<file path="config.mk">
export PLATFORM = ihp-sg13g2
export DESIGN_NAME = prt_dptx_ctl_seq_flat
export DESIGN_NICKNAME = d
export VERILOG_FILES = /design/src/rtl/prt_dptx_ctl_seq_pkg.sv /design/src/rtl/prt_dptx_ctl_seq_if.sv /design/src/rtl/prt_dptx_ctl_seq.sv /design/src/flat_wrapper.sv
export SDC_FILE = /design/constraint.sdc
export NUM_CORES = 1
export LEC_CHECK = 0
export BUFFER_PORTS_ARGS = -buffer_cell sg13g2_buf_4
export CELL_PAD_IN_SITES_DETAIL_PLACEMENT = 1
export CELL_PAD_IN_SITES_GLOBAL_PLACEMENT = 1
export CORE_ASPECT_RATIO = 1.5
export CORE_MARGIN = 22
export CORE_UTILIZATION = 44
export CTS_BUF_LIST = sg13g2_buf_4 sg13g2_buf_8 sg13g2_buf_16
export CTS_CLUSTER_SIZE = 6
export DETAILED_ROUTE_END_ITERATION = 8
export GPL_TIMING_DRIVEN = 0
export HOLD_SLACK_MARGIN = 0.05
export PLACE_DENSITY_LB_ADDON = 0.1
export SYNTH_ARGS = -nofsm -noshare
export SYNTH_HDL_FRONTEND = slang
export SYNTH_SLANG_ARGS = --single-unit
</file>
<file path="constraint.sdc">
create_clock -name CLK_IN -period 1.5 [get_ports CLK_IN]
set_input_delay 0.3 -clock CLK_IN [delete_from_list [all_inputs] [get_ports CLK_IN]]
set_output_delay 0.3 -clock CLK_IN [all_outputs]
set_load 0.01 [all_outputs]
</file>
<file path="src/rtl/prt_dptx_ctl_seq_pkg.sv">
// Shared types and constants for the DP TX control-register sequencer.
package prt_dptx_ctl_pkg;

    localparam int unsigned CTL_W = 5;

    // Control register bit positions
    localparam int unsigned CTL_LANES   = 0;
    localparam int unsigned CTL_TRN_SEL = 1;
    localparam int unsigned CTL_VID_EN  = 2;
    localparam int unsigned CTL_EFM     = 3;
    localparam int unsigned CTL_SCRM_EN = 4;

    typedef enum logic [1:0] {
        CMD_NOP   = 2'd0,
        CMD_TRAIN = 2'd1,
        CMD_VIDEO = 2'd2,
        CMD_OFF   = 2'd3
    } cmd_e;

    // Write masks: video enable only, link fields (all but VID_EN), everything
    localparam logic [CTL_W-1:0] MSK_VID  = 5'h04;
    localparam logic [CTL_W-1:0] MSK_LINK = 5'h1B;
    localparam logic [CTL_W-1:0] MSK_ALL  = 5'h1F;

    typedef struct packed {
        logic [CTL_W-1:0] mask;
        logic [CTL_W-1:0] ctl;
        logic             last_step;
    } step_t;

    // Mask/control pair for a command step (step 0 = first, 1 = second)
    function automatic step_t step_f(cmd_e cmd, logic step, logic lanes, logic efm);
        step_t            d;
        logic [CTL_W-1:0] link;
        d                = '0;
        link             = '0;
        link[CTL_LANES]  = lanes;
        link[CTL_EFM]    = efm;
        case (cmd)
            CMD_TRAIN: begin
                if (!step) begin
                    d.mask = MSK_VID;
                    d.ctl  = '0;
                end else begin
                    d.mask             = MSK_LINK;
                    d.ctl              = link;
                    d.ctl[CTL_TRN_SEL] = 1'b1;
                    d.last_step        = 1'b1;
                end
            end
            CMD_VIDEO: begin
                if (!step) begin
                    d.mask             = MSK_LINK;
                    d.ctl              = link;
                    d.ctl[CTL_SCRM_EN] = 1'b1;
                end else begin
                    d.mask            = MSK_VID;
                    d.ctl             = '0;
                    d.ctl[CTL_VID_EN] = 1'b1;
                    d.last_step       = 1'b1;
                end
            end
            CMD_OFF: begin
                d.mask      = MSK_ALL;
                d.ctl       = '0;
                d.last_step = 1'b1;
            end
            default: begin
                d.last_step = 1'b1;
            end
        endcase
        return d;
    endfunction

endpackage

</file>
<file path="src/rtl/prt_dptx_ctl_seq_if.sv">
// Policy command port and TX message bus of the control sequencer.
interface prt_dptx_ctl_seq_if #(
    parameter int unsigned P_MSG_DAT = 16
);
    logic [1:0]           CMD_IN;
    logic                 CMD_VLD_IN;
    logic                 CMD_RDY_OUT;
    logic                 CFG_LANES_IN;
    logic                 CFG_EFM_IN;
    logic                 MSG_SOM_OUT;
    logic                 MSG_EOM_OUT;
    logic [P_MSG_DAT-1:0] MSG_DAT_OUT;
    logic                 MSG_VLD_OUT;
    logic                 MSG_RDY_IN;

    // Sequencer side
    modport master (
        input  CMD_IN, CMD_VLD_IN, CFG_LANES_IN, CFG_EFM_IN, MSG_RDY_IN,
        output CMD_RDY_OUT, MSG_SOM_OUT, MSG_EOM_OUT, MSG_DAT_OUT, MSG_VLD_OUT
    );

    // Policy processor / message consumer side
    modport slave (
        output CMD_IN, CMD_VLD_IN, CFG_LANES_IN, CFG_EFM_IN, MSG_RDY_IN,
        input  CMD_RDY_OUT, MSG_SOM_OUT, MSG_EOM_OUT, MSG_DAT_OUT, MSG_VLD_OUT
    );
endinterface

</file>
<file path="src/rtl/prt_dptx_ctl_seq.sv">
// Turns TRAIN/VIDEO/OFF link commands into ordered mask+control message writes.
module prt_dptx_ctl_seq
    import prt_dptx_ctl_pkg::*;
#(
    parameter int unsigned P_MSG_IDX = 5,
    parameter int unsigned P_MSG_DAT = 16,
    parameter int unsigned P_MSG_ID  = 0,
    parameter int unsigned P_WAIT    = 64
) (
    input  logic                 RST_IN,
    input  logic                 CLK_IN,
    prt_dptx_ctl_seq_if.master   bus,
    output logic [CTL_W-1:0]     STA_CTL_OUT,
    output logic                 BUSY_OUT
);

    localparam int unsigned          CNT_W     = $clog2(P_WAIT + 1);
    localparam logic [CNT_W-1:0]     WAIT_LOAD = CNT_W'(P_WAIT - 1);
    localparam logic [P_MSG_DAT-1:0] HDR_WORD  = P_MSG_DAT'(8'(P_MSG_ID));

    // Reject parameter sets the datapath cannot represent
    if (P_WAIT < 1 || P_MSG_DAT < 8 || P_MSG_IDX < 1) begin : g_param_chk
        $error("prt_dptx_ctl_seq: illegal parameter set");
    end

    typedef enum logic [2:0] {
        ST_IDLE = 3'd0,
        ST_HDR  = 3'd1,
        ST_MSK  = 3'd2,
        ST_CTL  = 3'd3,
        ST_WAIT = 3'd4
    } state_e;

    state_e               state_q, state_d;
    logic                 step_q, step_d;
    cmd_e                 cmd_q, cmd_d;
    logic                 lanes_q, lanes_d;
    logic                 efm_q, efm_d;
    logic [CNT_W-1:0]     cnt_q, cnt_d;
    logic [CTL_W-1:0]     sta_q, sta_d;
    logic                 vld_q, vld_d;
    logic                 som_q, som_d;
    logic                 eom_q, eom_d;
    logic [P_MSG_DAT-1:0] dat_q, dat_d;
    logic                 rdy_q, rdy_d;
    logic                 busy_q, busy_d;
    logic                 msg_acc;
    step_t                desc;

    assign desc    = step_f(cmd_q, step_q, lanes_q, efm_q);
    assign msg_acc = vld_q & bus.MSG_RDY_IN;

    // State and registered outputs
    always_ff @(posedge CLK_IN or posedge RST_IN) begin
        if (RST_IN) begin
            state_q <= ST_IDLE;
            step_q  <= 1'b0;
            cmd_q   <= CMD_NOP;
            lanes_q <= 1'b0;
            efm_q   <= 1'b0;
            cnt_q   <= '0;
            sta_q   <= '0;
            vld_q   <= 1'b0;
            som_q   <= 1'b0;
            eom_q   <= 1'b0;
            dat_q   <= '0;
            rdy_q   <= 1'b1;
            busy_q  <= 1'b0;
        end else begin
            state_q <= state_d;
            step_q  <= step_d;
            cmd_q   <= cmd_d;
            lanes_q <= lanes_d;
            efm_q   <= efm_d;
            cnt_q   <= cnt_d;
            sta_q   <= sta_d;
            vld_q   <= vld_d;
            som_q   <= som_d;
            eom_q   <= eom_d;
            dat_q   <= dat_d;
            rdy_q   <= rdy_d;
            busy_q  <= busy_d;
        end
    end

    // Next state, wait counter, shadow register and message word selection
    always_comb begin
        state_d = state_q;
        step_d  = step_q;
        cmd_d   = cmd_q;
        lanes_d = lanes_q;
        efm_d   = efm_q;
        cnt_d   = cnt_q;
        sta_d   = sta_q;
        vld_d   = vld_q;
        som_d   = som_q;
        eom_d   = eom_q;
        dat_d   = dat_q;
        rdy_d   = rdy_q;
        busy_d  = busy_q;

        case (state_q)
            ST_IDLE: begin
                if (bus.CMD_VLD_IN && rdy_q && (cmd_e'(bus.CMD_IN) != CMD_NOP)) begin
                    cmd_d   = cmd_e'(bus.CMD_IN);
                    lanes_d = bus.CFG_LANES_IN;
                    efm_d   = bus.CFG_EFM_IN;
                    step_d  = 1'b0;
                    state_d = ST_HDR;
                    vld_d   = 1'b1;
                    som_d   = 1'b1;
                    eom_d   = 1'b0;
                    dat_d   = HDR_WORD;
                    rdy_d   = 1'b0;
                    busy_d  = 1'b1;
                end
            end
            ST_HDR: begin
                if (msg_acc) begin
                    state_d = ST_MSK;
                    som_d   = 1'b0;
                    dat_d   = P_MSG_DAT'(desc.mask);
                end
            end
            ST_MSK: begin
                if (msg_acc) begin
                    state_d = ST_CTL;
                    eom_d   = 1'b1;
                    dat_d   = P_MSG_DAT'(desc.ctl);
                end
            end
            ST_CTL: begin
                if (msg_acc) begin
                    sta_d = (sta_q & ~desc.mask) | (desc.ctl & desc.mask);
                    vld_d = 1'b0;
                    eom_d = 1'b0;
                    dat_d = '0;
                    if (desc.last_step) begin
                        state_d = ST_IDLE;
                        rdy_d   = 1'b1;
                        busy_d  = 1'b0;
                    end else begin
                        state_d = ST_WAIT;
                        step_d  = 1'b1;
                        cnt_d   = WAIT_LOAD;
                    end
                end
            end
            ST_WAIT: begin
                if (cnt_q == '0) begin
                    state_d = ST_HDR;
                    vld_d   = 1'b1;
                    som_d   = 1'b1;
                    dat_d   = HDR_WORD;
                end else begin
                    cnt_d = cnt_q - CNT_W'(1);
                end
            end
            default: begin
                state_d = ST_IDLE;
            end
        endcase
    end

    assign bus.CMD_RDY_OUT = rdy_q;
    assign bus.MSG_VLD_OUT = vld_q;
    assign bus.MSG_SOM_OUT = som_q;
    assign bus.MSG_EOM_OUT = eom_q;
    assign bus.MSG_DAT_OUT = dat_q;
    assign STA_CTL_OUT     = sta_q;
    assign BUSY_OUT        = busy_q;

endmodule

</file>
<file path="src/flat_wrapper.sv">
// flat-port wrapper written by rule: the top's interface ports become plain ports
module prt_dptx_ctl_seq_flat import prt_dptx_ctl_pkg::*;
#(
    parameter int unsigned P_MSG_IDX = 5,
    parameter int unsigned P_MSG_DAT = 16,
    parameter int unsigned P_MSG_ID  = 0,
    parameter int unsigned P_WAIT    = 64
)
  (RST_IN, CLK_IN, STA_CTL_OUT, BUSY_OUT, bus_CMD_IN, bus_CMD_VLD_IN, bus_CFG_LANES_IN, bus_CFG_EFM_IN, bus_MSG_RDY_IN, bus_CMD_RDY_OUT, bus_MSG_SOM_OUT, bus_MSG_EOM_OUT, bus_MSG_DAT_OUT, bus_MSG_VLD_OUT);
  prt_dptx_ctl_seq_if #(.P_MSG_DAT(P_MSG_DAT)) bus_i ();
  input  logic RST_IN;
  input  logic CLK_IN;
  output logic [CTL_W-1:0] STA_CTL_OUT;
  output logic BUSY_OUT;
  input wire logic [$bits(bus_i.CMD_IN)-1:0] bus_CMD_IN;
  input wire logic [$bits(bus_i.CMD_VLD_IN)-1:0] bus_CMD_VLD_IN;
  input wire logic [$bits(bus_i.CFG_LANES_IN)-1:0] bus_CFG_LANES_IN;
  input wire logic [$bits(bus_i.CFG_EFM_IN)-1:0] bus_CFG_EFM_IN;
  input wire logic [$bits(bus_i.MSG_RDY_IN)-1:0] bus_MSG_RDY_IN;
  output wire logic [$bits(bus_i.CMD_RDY_OUT)-1:0] bus_CMD_RDY_OUT;
  output wire logic [$bits(bus_i.MSG_SOM_OUT)-1:0] bus_MSG_SOM_OUT;
  output wire logic [$bits(bus_i.MSG_EOM_OUT)-1:0] bus_MSG_EOM_OUT;
  output wire logic [$bits(bus_i.MSG_DAT_OUT)-1:0] bus_MSG_DAT_OUT;
  output wire logic [$bits(bus_i.MSG_VLD_OUT)-1:0] bus_MSG_VLD_OUT;
  assign bus_i.CMD_IN = bus_CMD_IN;
  assign bus_i.CMD_VLD_IN = bus_CMD_VLD_IN;
  assign bus_i.CFG_LANES_IN = bus_CFG_LANES_IN;
  assign bus_i.CFG_EFM_IN = bus_CFG_EFM_IN;
  assign bus_i.MSG_RDY_IN = bus_MSG_RDY_IN;
  assign bus_CMD_RDY_OUT = bus_i.CMD_RDY_OUT;
  assign bus_MSG_SOM_OUT = bus_i.MSG_SOM_OUT;
  assign bus_MSG_EOM_OUT = bus_i.MSG_EOM_OUT;
  assign bus_MSG_DAT_OUT = bus_i.MSG_DAT_OUT;
  assign bus_MSG_VLD_OUT = bus_i.MSG_VLD_OUT;
  prt_dptx_ctl_seq #(.P_MSG_IDX(P_MSG_IDX), .P_MSG_DAT(P_MSG_DAT), .P_MSG_ID(P_MSG_ID), .P_WAIT(P_WAIT)) u_core (.RST_IN(RST_IN), .CLK_IN(CLK_IN), .bus(bus_i), .STA_CTL_OUT(STA_CTL_OUT), .BUSY_OUT(BUSY_OUT));
endmodule
</file>
-- After elaboration in Yosys (flattened, before gate mapping)
Cells that the tools add are included.
- input port bits: 8
- memories: 0
- RAM bits: 0
- latch bits: 0
- register bits after elaboration: 41
- memory bits (read-only): 0
- word-level logic and storage cells: 95
- shift-type cells: 0
- multiplexer cells: 39
- $mul: 0
- $lt $le $gt $ge: 0
- bitwise operators: 5
- divide/modulo/power cells: 0
- reductions and logical operators: 22
- $add $sub $neg: 1
- equality and inequality tests: 15
- operators with widths (kind ; number):
    $mux W16 ; 5
    $pmux W16 S5 ; 1
    $pmux W10 S3 ; 1
    $reduce_and A4 Y1 ; 6
    $mux W7 ; 3
    $mux W10 ; 2
    $mux W3 ; 6
    $pmux W3 S5 ; 1
    $pmux W7 S2 ; 1
    $mux W1 ; 13
    $ne A2 B1 Y1 const B ; 6
    $and A5 B5 Y5 ; 2
    $pmux W1 S3 ; 3
    $reduce_bool A3 Y1 ; 3
    $logic_not A7 Y1 ; 1
    $sub A7 B1 Y7 const B ; 1
    $eq A3 B2 Y1 const B ; 2
    $pmux W1 S2 ; 3
    $reduce_and A6 Y1 ; 1
    $reduce_bool A2 Y1 ; 3
    $not A5 Y5 ; 1
    $or A5 B5 Y5 ; 1
    $reduce_and A5 Y1 ; 1
    $reduce_bool A5 Y1 ; 1
    other kinds (10) ; 14

-- Longest topological paths before layout
Gate-level depths: netlist of run 1.
- depth in word-level cells: 6
- mapped depth: 7
- depth with buffers taken out: 5

-- Worst setup path before layout of run 1
OpenSTA, ideal clock, no wires.
- path type: input to register
- start point: input bus_CMD_IN[1]
- end point: register u_core.dat_q[0] (netlist: u_core.bus.MSG_DAT_OUT[0])
- path buffers: 2
- stages on the path: 6
- data arrival time: 965 ps
- setup slack: 413 ps
- data required time: 1378 ps
- library setup time: 122 ps
- cells stage by stage: nor2_1 or4_1 buf_4 and3_1 buf_4 mux2_1
- cells in the longest elaborated chain, start to end: 4
- ends and longest elaborated chain (what ; RTL line ; RTL):
    start, declared ; flat_wrapper.sv:15 ; input wire logic [$bits(bus_i.CMD_IN)-1:0] bus_CMD_IN;
    $reduce_bool A2 Y1 ; prt_dptx_ctl_seq.sv:104 ; if (bus.CMD_VLD_IN && rdy_q && (cmd_e'(bus.CMD_IN) != CMD_NOP)) begin
    $logic_and A1 B1 Y1 ; prt_dptx_ctl_seq.sv:104 ;
    $ne A2 B1 Y1 (no source line) ; -- ;
    $reduce_and A6 Y1 (no source line) ; -- ;
    end signal, assigned ; prt_dptx_ctl_seq.sv:80 ; dat_q <= dat_d;
    end, declared ; prt_dptx_ctl_seq.sv:44 ; logic [P_MSG_DAT-1:0] dat_q, dat_d;
Every way passes these cells.
A chain may end at the register's enable or synchronous reset.

-- Worst setup path after layout of run 1
- start point: register u_core.state_q[2]
- end point: register u_core.cnt_q[0]
- cells in the longest elaborated chain, start to end: 3
- elaborated cells on any way between the ends: 8
- ends and longest elaborated chain (what ; RTL line ; RTL):
    start, declared ; prt_dptx_ctl_seq.sv:34 ; state_e state_q, state_d;
    start signal, assigned ; prt_dptx_ctl_seq.sv:70 ; state_q <= state_d;
    $eq A3 B3 Y1 or $eq A3 B2 Y1 (tied branches) ; prt_dptx_ctl_seq.sv:102 ; case (state_q)
    $ne A2 B2 Y1 (no source line), or another cell as far along ; -- ;
    $reduce_and A4 Y1 (no source line) ; -- ;
    end signal, assigned ; prt_dptx_ctl_seq.sv:75 ; cnt_q <= cnt_d;
    end, declared ; prt_dptx_ctl_seq.sv:39 ; logic [CNT_W-1:0] cnt_q, cnt_d;
Several ways; a longest one is shown, not always the timed one.

==> results of run 1 <==
==> metal layers <==
layer	track usage [%]	vias up	wire length [microns]	part of all wire (%)
Metal4	0	0	283	4.3
Metal2	18.4	663	4230	64
Metal3	6.49	38	2050	31
Metal1	-	746	-	-
Metal5	0	-	0	0
==> cell usage in the layout, fill, tap and decap left out, types with 2 or more instances in the layout <==
cell      count
a21o_1        4
a21oi_1       9
a221oi_1      3
a22oi_1       4
and2_1        4
buf_1        22
buf_4        35
dfrbpq_1     30
inv_1        17
mux2_1       13
nand2_1       4
nand2b_1      6
nand3_1       9
nand3b_1      3
nand4_1       2
nor2_1       14
nor2b_1       9
nor3_1        6
o21ai_1      18
or2_1         2
or4_1         4
tielo        11
==> how the worst max path moves through the flow <==
stage / startpoint / slack, ps / endpoint
floorplan: bus_CMD_IN[1] / 410 / u_core.bus.MSG_DAT_OUT[0]$_DFFE_PP0P_
global placement: bus_MSG_RDY_IN / 190 / u_core.cnt_q[1]$_DFFE_PP0P_
detailed placement: u_core.state_q[2]$_DFFE_PP0P_ / 70 / u_core.cnt_q[1]$_DFFE_PP0P_
CTS: u_core.state_q[2]$_DFFE_PP0P_ / 40 / u_core.cnt_q[1]$_DFFE_PP0P_
global route: u_core.state_q[2]$_DFFE_PP0P_ / 6 / u_core.cnt_q[0]$_DFFE_PP0P_
finish: u_core.state_q[2]$_DFFE_PP0P_ / 100 / u_core.cnt_q[0]$_DFFE_PP0P_
==> final cells by class <==
class,instances,area (sq um)
fillers,434,2990
multi-input cells,121,1290
clock buffers,9,131
flip-flops and latches,30,1470
inverters,15,81.6
plain buffers,17,152
repair buffers,32,394
tie cells,11,79.8
clock inverters,2,10.9
==> cells by family after synthesis <==
group	synth area share [%]
compound gates	12.7
xor+xnor	0.967
buf+inv	7.79
flops	48.9
mux	7.86
other cells	0.242
simple gates	21.5
==> sequential cells by signal (all words and copies together) (netlist names) <==
register and flops:
u_core.BUSY_OUT 1, u_core.STA_CTL_OUT 5, u_core.bus.CMD_RDY_OUT 1, u_core.bus.MSG_DAT_OUT 5, u_core.bus.MSG_EOM_OUT 1, u_core.bus.MSG_SOM_OUT 1, u_core.bus.MSG_VLD_OUT 1, u_core.cmd_q 2
u_core.cnt_q 7, u_core.efm_q 1, u_core.lanes_q 1, u_core.state_q 3, u_core.step_q 1
==> power breakdown <==
group | total (mW) | switching (mW) | internal (mW)
sequential | 1.67 | 0.182 | 1.49
combinational | 1.03 | 0.506 | 0.526
clock | 0.409 | 0.186 | 0.223
==> qor.log, run 1 <==
INFO  timing         relSlewSlack=88.0%
INFO  power          static-leakage-power=186nW
INFO  global_route   gr-total-overflow=0
INFO  final_layout   layout-area-overhead-vs-synth=20.2%
INFO  timing         report.final.hold_viol_count=0
INFO  timing         drv_fanout=0
INFO  final_layout   final_area=3610squm
INFO  synth          synth.distinct_cells=29
INFO  clocking       cts_sinks=30
INFO  timing         holdWs=275ps
INFO  worst_setup_path timing.critical_path.required=1600ps
INFO  min_path       path_type_of_the_worst_min_delay_path=in2reg
INFO  global_route   grt_pass1_vias=1443
INFO  worst_setup_path worst_r2r_path_depth=9
INFO  routing        via_per_inst=6.11
INFO  global_route   antenna_found_initial=0
INFO  final_layout   finish.net_count=245
INFO  die            fp.dieArea=16200squm
INFO  worst_setup_path cp_num_cells=9
INFO  synth          ys_dominant_reg_cell=dfrbpq_1
INFO  clocking       cts.repair.resized=0
INFO  power          power_per_cell_area=862nW/um^2
INFO  clocking       worst_skew_pair.late_latency=220ps
INFO  min_path       holdPathStages=2
INFO  die            number_of_tap_cells_added_at_floorplan=0
INFO  routing        number_of_optimization_iterations_in_the_first_detailed_route_pass=4
INFO  synth          yosysWarnings=1
INFO  placed_design  io_buffer_count=22
INFO  worst_setup_path worst_r2r_startpoint=u_core.state_q[2]$_DFFE_PP0P_
INFO  clocking       postCtsSetupBuffers=0
INFO  final_layout   final_layout_size_suffix_gt1_share=16.0%
INFO  clocking       clock_tree.buffer_depth=2
INFO  global_route   grt_start_max_net_pins=9
INFO  die            die_w=111microns
INFO  min_path       hold_path.startpoint=bus_CFG_LANES_IN
INFO  timing         timing.final.crit_period=1400ps
INFO  timing         timing_worst_slew_pin_value=301ps
INFO  routing        antenna_violating_nets_post_route=0
INFO  die            placement_rows=26
INFO  timing         fin_setup_tns=0ps
INFO  global_route   global_route_wire_length_before_repair=10100microns
INFO  worst_setup_path max_stage_delay=190ps
INFO  routing        wl_per_cell=27.7microns
INFO  routing        drt-initial-drc-count=72
INFO  worst_setup_path timing.critical_path.cells=buf_4, buf_1, inv_1, buf_2, nor2_2, buf_1, a21oi_1, inv_1, mux2_1
INFO  synth          synthMostInstantiatedCell=dfrbpq_1
INFO  worst_setup_path critical-path-top-delay-family=buffers and inverters
INFO  routing        wire_length_after_detailed_routing=6560microns
INFO  placed_design  routability_congestion_estimate_from_global_placement=0.465
INFO  status         run_status=finished clean
INFO  timing         skew=3.53ps
INFO  synth          leading_post_synthesis_cells_by_cell_area=dfrbpq_1 49%, mux2_1 7.9%, o21ai_1 5.4%
INFO  clocking       cts_inserted_buffers=9
INFO  synth          postSynthRegisterBits=30
INFO  final_layout   fin_util=54.7%
INFO  die            die_height=145microns
INFO  clocking       clk_root_buffer_cell=buf_4
INFO  power          power.ir.vdd_worst=4960uV
INFO  clocking       tritoncts=done
INFO  worst_setup_path criticalPathCategory=reg2reg
INFO  placed_design  detailed_place.area=3470squm
INFO  timing         report.final.slew_viol_count=0
INFO  clocking       cts_max_level=3
INFO  power          report.power.total=3.11mW
INFO  worst_setup_path crit_arrival=1490ps
INFO  synth          post_synthesis_cell_count=184
INFO  timing         final_setup_violating_endpoints=0
INFO  min_path       hold_path_end=u_core.lanes_q$_DFFE_PP0P_
INFO  die            io-pin-count=34
INFO  worst_setup_path cpMaxStageDelayCell=dfrbpq_1
INFO  die            start_util=45.5%
INFO  placed_design  place.detailed.instances=226
INFO  clocking       clkTransAtPathRegs=40ps
INFO  synth          netlist.area_leader.share=48.9%
INFO  routing        drt_drc_violations_left=0
INFO  synth          seq_area_frac_synth=48.9%
INFO  synth          syn_area_per_cell=16.3squm
INFO  global_route   groute.usage.overall=5.85%
INFO  final_layout   finalNonFillerCells=237
INFO  run            max_cap_viol_count=0
INFO  worst_setup_path worstPathBufferInverterCount=6
INFO  synth          netlist.top_cell.by_area=dfrbpq_1
INFO  timing         setup_repair_after_global_routing_missed_its_margin=no
INFO  routing        dr_total_vias=1447
INFO  die            core_area=6600squm
INFO  timing         clock.fmax=716MHz
INFO  synth          synth_area=3000squm
INFO  clocking       hold_buffers=0
INFO  timing         layout_worst_path_cycle_share=93.1%
INFO  worst_setup_path endpoint_kind_of_the_worst_setup_timing_path=flop
INFO  placed_design  hpwl_detailed=5240microns
INFO  worst_setup_path critPathMaxFanout=8
INFO  worst_setup_path critical_path.reg2reg.endpoint=u_core.cnt_q[0]$_DFFE_PP0P_
INFO  placed_design  dpl_worst_slack=70.6ps
INFO  worst_setup_path critPathLaunchType=flop
INFO  worst_setup_path regToRegSetupSlack=100ps
INFO  final_layout   diodes=0
INFO  timing         post-route-worst-setup-slack=103ps
INFO  synth          synth.cells.most_frequent=30 x dfrbpq_1, 18 x o21ai_1, 15 x inv_1, 14 x nor2_1
No activity file was read; power rests on OpenSTA's default activity.
==> inputs of run 2 (changes only) <==
CORE_UTILIZATION = 45   (was 44)
CTS_BUF_LIST = sg13g2_buf_8   (was sg13g2_buf_4 sg13g2_buf_8 sg13g2_buf_16)
PLACE_DENSITY_LB_ADDON = 0.05   (was 0.1)
==> run 2 against run 1 <==
Critical path depth down 1. Power up 8.7%. Worst setup slack better by 5.8 ps. Wire length up 0.32%. Cell area up 2.2%. Core utilization up 2.0 points. Register-to-register slack about the same. Combinational power about the same. Via count up 1.4%. Global-route usage up 0.33 points. Die area down 1.4%. Highest routed layer unchanged.
==> qor.log, run 2 (synthesis results as in run 1) <==
INFO  clocking       tritoncts=done [unchanged]
INFO  timing         report.final.hold_viol_count=0 [unchanged]
INFO  final_layout   nFillCells=434 [unchanged]
INFO  worst_setup_path critPathMaxFanout=8 [unchanged]
INFO  routing        number_of_optimization_iterations_in_the_first_detailed_route_pass=4 [unchanged]
INFO  timing         fin_setup_tns=0ps [unchanged]
INFO  routing        drt_drc_violations_left=0 [unchanged]
INFO  worst_setup_path critPathLaunchType=flop [unchanged]
INFO  timing         report.final.slew_viol_count=0 [unchanged]
INFO  placed_design  routability_congestion_estimate_from_global_placement=0.474 [was 0.465]
INFO  clocking       worst_skew_pair.late_latency=170ps [was 220 ps]
INFO  placed_design  hpwl_detailed=5330microns [was 5240 microns]
INFO  worst_setup_path timing.critical_path.required=1550ps [was 1600 ps]
INFO  timing         timing.final.crit_period=1390ps [was 1400 ps]
INFO  clocking       cts_inserted_buffers=9 [unchanged]
INFO  die            fp.dieArea=15900squm [was 16200 sq um]
INFO  global_route   groute.usage.overall=6.18% [was 5.85%]
INFO  die            io-pin-count=34 [unchanged]
INFO  routing        wire_length_after_detailed_routing=6580microns [was 6560 microns]
INFO  worst_setup_path criticalPathCategory=reg2reg [unchanged]
INFO  die            number_of_tap_cells_added_at_floorplan=0 [unchanged]
INFO  routing        dr_total_vias=1467 [was 1447]
INFO  power          static-leakage-power=176nW [was 186 nW]
INFO  global_route   gr-total-overflow=0 [unchanged]
INFO  global_route   grt_pass1_vias=1440 [was 1443]
INFO  global_route   global_route_wire_length_before_repair=10300microns [was 10100 microns]
INFO  worst_setup_path worst_r2r_path_depth=8 [was 9]
INFO  routing        drt-initial-drc-count=84 [was 72]
INFO  global_route   grt_start_max_net_pins=9 [unchanged]
INFO  clocking       clkTransAtPathRegs=30ps [was 40 ps]
INFO  run            max_cap_viol_count=0 [unchanged]
INFO  final_layout   largest_register_ff_count=7 [unchanged]
INFO  min_path       hold_path_end=u_core.BUSY_OUT$_DFFE_PP0P_ [was u_core.lanes_q$_DFFE_PP0P_]
INFO  placed_design  io_buffer_count=22 [unchanged]
INFO  final_layout   diodes=0 [unchanged]
INFO  global_route   antenna_found_initial=0 [unchanged]
INFO  clocking       clk_root_buffer_cell=buf_8 [was buf_4]
INFO  routing        via_per_inst=6.19 [was 6.11]
INFO  timing         layout_worst_path_cycle_share=92.7% [was 93.1%]
INFO  die            start_util=46.1% [was 45.5%]
INFO  timing         relSlewSlack=88.7% [was 88.0%]
INFO  timing         clock.fmax=719MHz [was 716 MHz]
INFO  die            die_height=144microns [was 145 microns]
INFO  clocking       hold_buffers=0 [unchanged]
INFO  power          power_per_cell_area=916nW/um^2 [was 862 nW/um^2]
INFO  worst_setup_path worst_r2r_startpoint=u_core.state_q[2]$_DFFE_PP0P_ [unchanged]
INFO  timing         final_setup_violating_endpoints=0 [unchanged]
INFO  routing        antenna_violating_nets_post_route=0 [unchanged]
INFO  worst_setup_path crit_start=u_core.state_q[2]$_DFFE_PP0P_ [unchanged]
INFO  clocking       cts_max_level=3 [unchanged]
INFO  worst_setup_path endpoint_kind_of_the_worst_setup_timing_path=flop [unchanged]
INFO  clocking       clock_tree.buffer_depth=2 [unchanged]
INFO  clocking       cts_sinks=30 [unchanged]
INFO  die            core_area=6510squm [was 6600 sq um]
INFO  status         run_status=finished clean [unchanged]
INFO  final_layout   final_area=3690squm [was 3610 sq um]
INFO  final_layout   most-common-layout-cells=30 x dfrbpq_1, 26 x buf_4, 23 x buf_1 [was 35 x buf_4, 30 x dfrbpq_1, 22 x buf_1]
INFO  min_path       hold_path.startpoint=u_core.BUSY_OUT$_DFFE_PP0P_ [was bus_CFG_LANES_IN]
INFO  final_layout   most_common_library_cell_in_the_layout_ignoring_fill_and_taps=dfrbpq_1 [was buf_4]
INFO  worst_setup_path regToRegSetupSlack=110ps [was 100 ps]
INFO  clocking       cts.repair.resized=0 [unchanged]
INFO  final_layout   final_layout_size_suffix_gt1_share=15.6% [was 16.0%]
INFO  routing        wl_per_cell=27.8microns [was 27.7 microns]
INFO  timing         skew=3.16ps [was 3.53 ps]
INFO  placed_design  detailed_place.area=3470squm [unchanged]
INFO  final_layout   finish.net_count=245 [unchanged]
INFO  timing         timing_worst_slew_pin_value=283ps [was 301 ps]
INFO  worst_setup_path crit_arrival=1440ps [was 1490 ps]
INFO  die            placement_rows=26 [unchanged]
INFO  min_path       path_type_of_the_worst_min_delay_path=reg2reg [was in2reg]
INFO  worst_setup_path critical_path.reg2reg.endpoint=u_core.bus.MSG_DAT_OUT[0]$_DFFE_PP0P_ [was u_core.cnt_q[0]$_DFFE_PP0P_]
INFO  power          power.ir.vdd_worst=8300uV [was 4960 uV]
INFO  die            die_w=111microns [about the same]
INFO  final_layout   layout-area-overhead-vs-synth=22.9% [was 20.2%]
INFO  timing         setup_repair_after_global_routing_missed_its_margin=no [unchanged]
INFO  timing         drv_fanout=0 [unchanged]
INFO  min_path       holdPathStages=2 [unchanged]
INFO  clocking       postCtsSetupBuffers=0 [unchanged]
INFO  power          report.power.total=3.38mW [was 3.11 mW]
INFO  final_layout   top_register=u_core.cnt_q [unchanged]
-- run 2: worst max-delay path by stage --
stage / endpoint / depth (start not counted) / slack [ps]
finish: u_core.bus.MSG_DAT_OUT[0]$_DFFE_PP0P_ / 8 / 110
global route: u_core.cnt_q[1]$_DFFE_PP0P_ / 8 / 3
CTS: u_core.cnt_q[0]$_DFFE_PP0P_ / 9 / 110
detailed placement: u_core.cnt_q[1]$_DFFE_PP0P_ / 8 / 120
global placement: u_core.efm_q$_DFFE_PP0P_ / 2 / 200
floorplan: u_core.bus.MSG_DAT_OUT[0]$_DFFE_PP0P_ / 6 / 410
-- run 2: final cells by class --
cell class                 instances  area, sq um  share of cell area [%]
buffer                            17          152                    4.13
clock buffer                       9          212                    5.75
clock inverter                     2         10.9                   0.295
inverter                          15         81.6                    2.21
multi-input combinational        121         1290                    35.0
sequential                        30         1470                    39.8
tie                               11         79.8                    2.16
timing repair buffer              32          392                    10.6
-- run 2: routing by layer --
layer	global-route usage [%]	vias up	wire length (microns)
Metal5	0	-	0
Metal4	0	0	174
Metal3	6.80	35	2060
Metal2	19.5	682	4350
Metal1	-	750	-
-- run 2: per-stage QoR --
step	std cells	utilization, %	setup WS, ps	hold slack (ps)
2_1_floorplan	194	-	413	273
3_3_place_gp	216	52.1	200	282
3_5_place_dp	226	53.3	120	287
4_1_cts	237	56.7	111	295
5_1_grt	237	56.7	3.31	311
6_report	237	56.7	109	288
-- run 2: power by group --
group	switching (mW)	internal (mW)	total [mW]
Combinational	0.515	0.525	1.04
Clock	0.230	0.443	0.672
Sequential	0.177	1.49	1.67
Total	0.921	2.46	3.38
-- run 2: worst max-delay path: stages, from the launching register on --
cell and delay [ps]:
dfrbpq_1 180, buf_4 100, buf_1 170, inv_1 90, buf_1 170, or4_1 230, and3_1 100, buf_4 90
mux2_1 130
==> inputs of run 3 (changes only) <==
MAX_ROUTING_LAYER = Metal4   (was default)
==> run 3 against run 2 <==
Clock skew increased by 2.4 ps. Non-clock buffer count is the same. Die area unchanged. Worst hold slack hardly changed. Count of clock-buffer cells in the layout unchanged. Cell area hardly changed. First-iteration DRC count decreased by 23%. Clock power increased by 0.6%. Via count decreased by 0.61%. Fmax up 4.0%. Critical path type unchanged. Largest cell class unchanged.
==> qor.log, run 3 (synthesis results as in run 1) <==
INFO  timing         drv_fanout=0 [unchanged]
INFO  clocking       clkTransAtPathRegs=30ps [about the same]
INFO  placed_design  detailed_place.area=3470squm [unchanged]
INFO  die            fp.dieArea=15900squm [unchanged]
INFO  clocking       clk_root_buffer_cell=buf_8 [unchanged]
INFO  global_route   gr-total-overflow=0 [unchanged]
INFO  final_layout   final_layout_size_suffix_gt1_share=16.0% [was 15.6%]
INFO  placed_design  io_buffer_count=22 [unchanged]
INFO  worst_setup_path endpoint_kind_of_the_worst_setup_timing_path=flop [unchanged]
INFO  min_path       holdPathStages=2 [unchanged]
INFO  timing         final_setup_violating_endpoints=0 [unchanged]
INFO  worst_setup_path worst_r2r_path_depth=8 [unchanged]
INFO  timing         timing_worst_slew_pin_value=285ps [was 283 ps]
INFO  min_path       path_type_of_the_worst_min_delay_path=reg2reg [unchanged]
INFO  routing        drt-initial-drc-count=65 [was 84]
INFO  clocking       tritoncts=done [unchanged]
INFO  die            core_area=6510squm [unchanged]
INFO  clocking       cts_max_level=3 [unchanged]
INFO  timing         skew=5.52ps [was 3.16 ps]
INFO  timing         setup_repair_after_global_routing_missed_its_margin=no [unchanged]
INFO  worst_setup_path critPathMaxFanout=8 [unchanged]
INFO  status         run_status=finished clean [unchanged]
INFO  clocking       worst_skew_pair.late_latency=170ps [about the same]
INFO  die            start_util=46.1% [unchanged]
INFO  worst_setup_path timing.critical_path.cells=buf_4, buf_1, inv_1, buf_2, or4_1, and3_1, buf_4, mux2_1 [was buf_4, buf_1, inv_1, buf_1, or4_1, and3_1, buf_4, mux2_1]
INFO  clocking       cts_inserted_buffers=9 [unchanged]
INFO  routing        metal4RoutedLength=99microns [was 174 microns]
INFO  timing         relSlewSlack=88.6% [was 88.7%]
INFO  routing        wire_length_after_detailed_routing=6630microns [was 6580 microns]
INFO  worst_setup_path critPathLaunchType=flop [unchanged]
INFO  power          report.power.total=3.38mW [about the same]
INFO  final_layout   largest_register_ff_count=7 [unchanged]
INFO  timing         layout_worst_path_cycle_share=89.2% [was 92.7%]
INFO  global_route   antenna_found_initial=0 [unchanged]
INFO  routing        via_per_inst=6.15 [was 6.19]
INFO  worst_setup_path criticalPathCategory=reg2reg [unchanged]
INFO  placed_design  routability_congestion_estimate_from_global_placement=0.582 [was 0.474]
INFO  timing         fin_setup_tns=0ps [unchanged]
INFO  die            placement_rows=26 [unchanged]
INFO  placed_design  hpwl_detailed=5330microns [unchanged]
INFO  worst_setup_path worst_r2r_startpoint=u_core.state_q[2]$_DFFE_PP0P_ [unchanged]
INFO  power          power.ir.vdd_worst=8440uV [was 8300 uV]
INFO  final_layout   top_register=u_core.cnt_q [unchanged]
INFO  final_layout   diodes=0 [unchanged]
INFO  die            number_of_tap_cells_added_at_floorplan=0 [unchanged]
INFO  timing         timing.final.crit_period=1340ps [was 1390 ps]
INFO  global_route   groute.usage.overall=8.56% [was 6.18%]
INFO  power          power_per_cell_area=916nW/um^2 [about the same]
INFO  routing        metal2_layer_wirelength_in_the_final_routing=4460microns [was 4350 microns]
INFO  clocking       clock_tree.buffer_depth=2 [unchanged]
INFO  die            die_w=111microns [unchanged]
INFO  worst_setup_path regToRegSetupSlack=160ps [was 110 ps]
INFO  final_layout   most_common_library_cell_in_the_layout_ignoring_fill_and_taps=dfrbpq_1 [unchanged]
INFO  final_layout   fin_util=56.7% [about the same]
INFO  power          static-leakage-power=176nW [about the same]
INFO  final_layout   final_area=3690squm [about the same]
INFO  worst_setup_path crit_arrival=1390ps [was 1440 ps]
INFO  routing        drt_drc_violations_left=0 [unchanged]
INFO  final_layout   layout-area-overhead-vs-synth=23.0% [was 22.9%]
INFO  die            die_height=144microns [unchanged]
INFO  worst_setup_path critical_path.reg2reg.endpoint=u_core.bus.MSG_DAT_OUT[4]$_DFFE_PP0P_ [was u_core.bus.MSG_DAT_OUT[0]$_DFFE_PP0P_]
INFO  min_path       hold_path.startpoint=u_core.BUSY_OUT$_DFFE_PP0P_ [unchanged]
INFO  routing        dr_total_vias=1458 [was 1467]
INFO  die            io-pin-count=34 [unchanged]
INFO  worst_setup_path cpMaxStageDelayCell=or4_1 [unchanged]
INFO  min_path       hold_path_end=u_core.BUSY_OUT$_DFFE_PP0P_ [unchanged]
INFO  global_route   grt_pass1_vias=1445 [was 1440]
INFO  clocking       cts_sinks=30 [unchanged]
INFO  final_layout   finish.net_count=245 [unchanged]
INFO  timing         report.final.slew_viol_count=0 [unchanged]
INFO  clocking       postCtsSetupBuffers=0 [unchanged]
INFO  final_layout   most-common-layout-cells=30 x dfrbpq_1, 26 x buf_4, 22 x buf_1 [was 30 x dfrbpq_1, 26 x buf_4, 23 x buf_1]
INFO  worst_setup_path timing.critical_path.required=1550ps [about the same]
INFO  timing         report.final.hold_viol_count=0 [unchanged]
INFO  timing         clock.fmax=748MHz [was 719 MHz]
INFO  global_route   grt_start_max_net_pins=9 [unchanged]
INFO  global_route   global_route_wire_length_before_repair=10300microns [about the same]
INFO  run            max_cap_viol_count=0 [unchanged]
INFO  routing        antenna_violating_nets_post_route=0 [unchanged]
INFO  worst_setup_path crit_path_frequent_cell=buf_4
INFO  worst_setup_path max_stage_delay=220ps [was 230 ps]
INFO  routing        metal3RoutedLength=2070microns [was 2060 microns]
INFO  routing        number_of_optimization_iterations_in_the_first_detailed_route_pass=4 [unchanged]
INFO  routing        wl_per_cell=28.0microns [was 27.8 microns]
==> run 3: how the worst max path moves through the flow <==
stage,start,endpoint,cells past startpoint
after detailed placement,u_core.state_q[2]$_DFFE_PP0P_,u_core.cnt_q[1]$_DFFE_PP0P_,8
after global placement,RST_IN,u_core.efm_q$_DFFE_PP0P_,2
after floorplan,bus_CMD_IN[1],u_core.bus.MSG_DAT_OUT[0]$_DFFE_PP0P_,6
final,u_core.state_q[2]$_DFFE_PP0P_,u_core.bus.MSG_DAT_OUT[4]$_DFFE_PP0P_,8
after CTS,u_core.state_q[2]$_DFFE_PP0P_,u_core.cnt_q[0]$_DFFE_PP0P_,9
after global routing,u_core.state_q[2]$_DFFE_PP0P_,u_core.cnt_q[0]$_DFFE_PP0P_,9
==> run 3: per-stage QoR <==
step / std cells / hold WS [ps] / setup slack [ps]
after global routing: 237 / 304 / 50.7
after detailed placement: 226 / 287 / 120
after global placement: 216 / 282 / 200
after floorplan: 194 / 273 / 413
final: 237 / 288 / 162
after CTS: 237 / 295 / 111
==> run 3: layout make-up <==
type	count	area [sq um]
Inverter	15	81.6
Timing Repair Buffer	32	394
Tie cell	11	79.8
Multi-Input combinational cell	121	1290
Clock buffer	9	212
Buffer	17	152
Sequential cell	30	1470
Clock inverter	2	10.9
Fill cell	433	2820
==> run 3: layer usage <==
layer   up-vias  track usage [%]  part of all wire, %
Metal5        -                -                    0
Metal4        0                0                  1.5
Metal3       28             6.80                   31
Metal2      680             19.4                   67
Metal1      750                -                    -
==> run 3: worst max-delay path: cells and delay by family, from the launching register on <==
kind          cells  cell delay, ps
simple gates      2             320
mux               1             130
buf+inv           5             580
flops             1             180
==> run 3: power by group <==
part	switching, mW	internal [mW]
Combinational	0.513	0.526
Clock	0.233	0.442
Sequential	0.176	1.49
Total	0.922	2.46
==> run 3: repair_timing <==
item	4_1_cts	5_1_grt
hold buffers	0	0
endpoints found under the setup margin	0	1
gates resized for setup	0	1
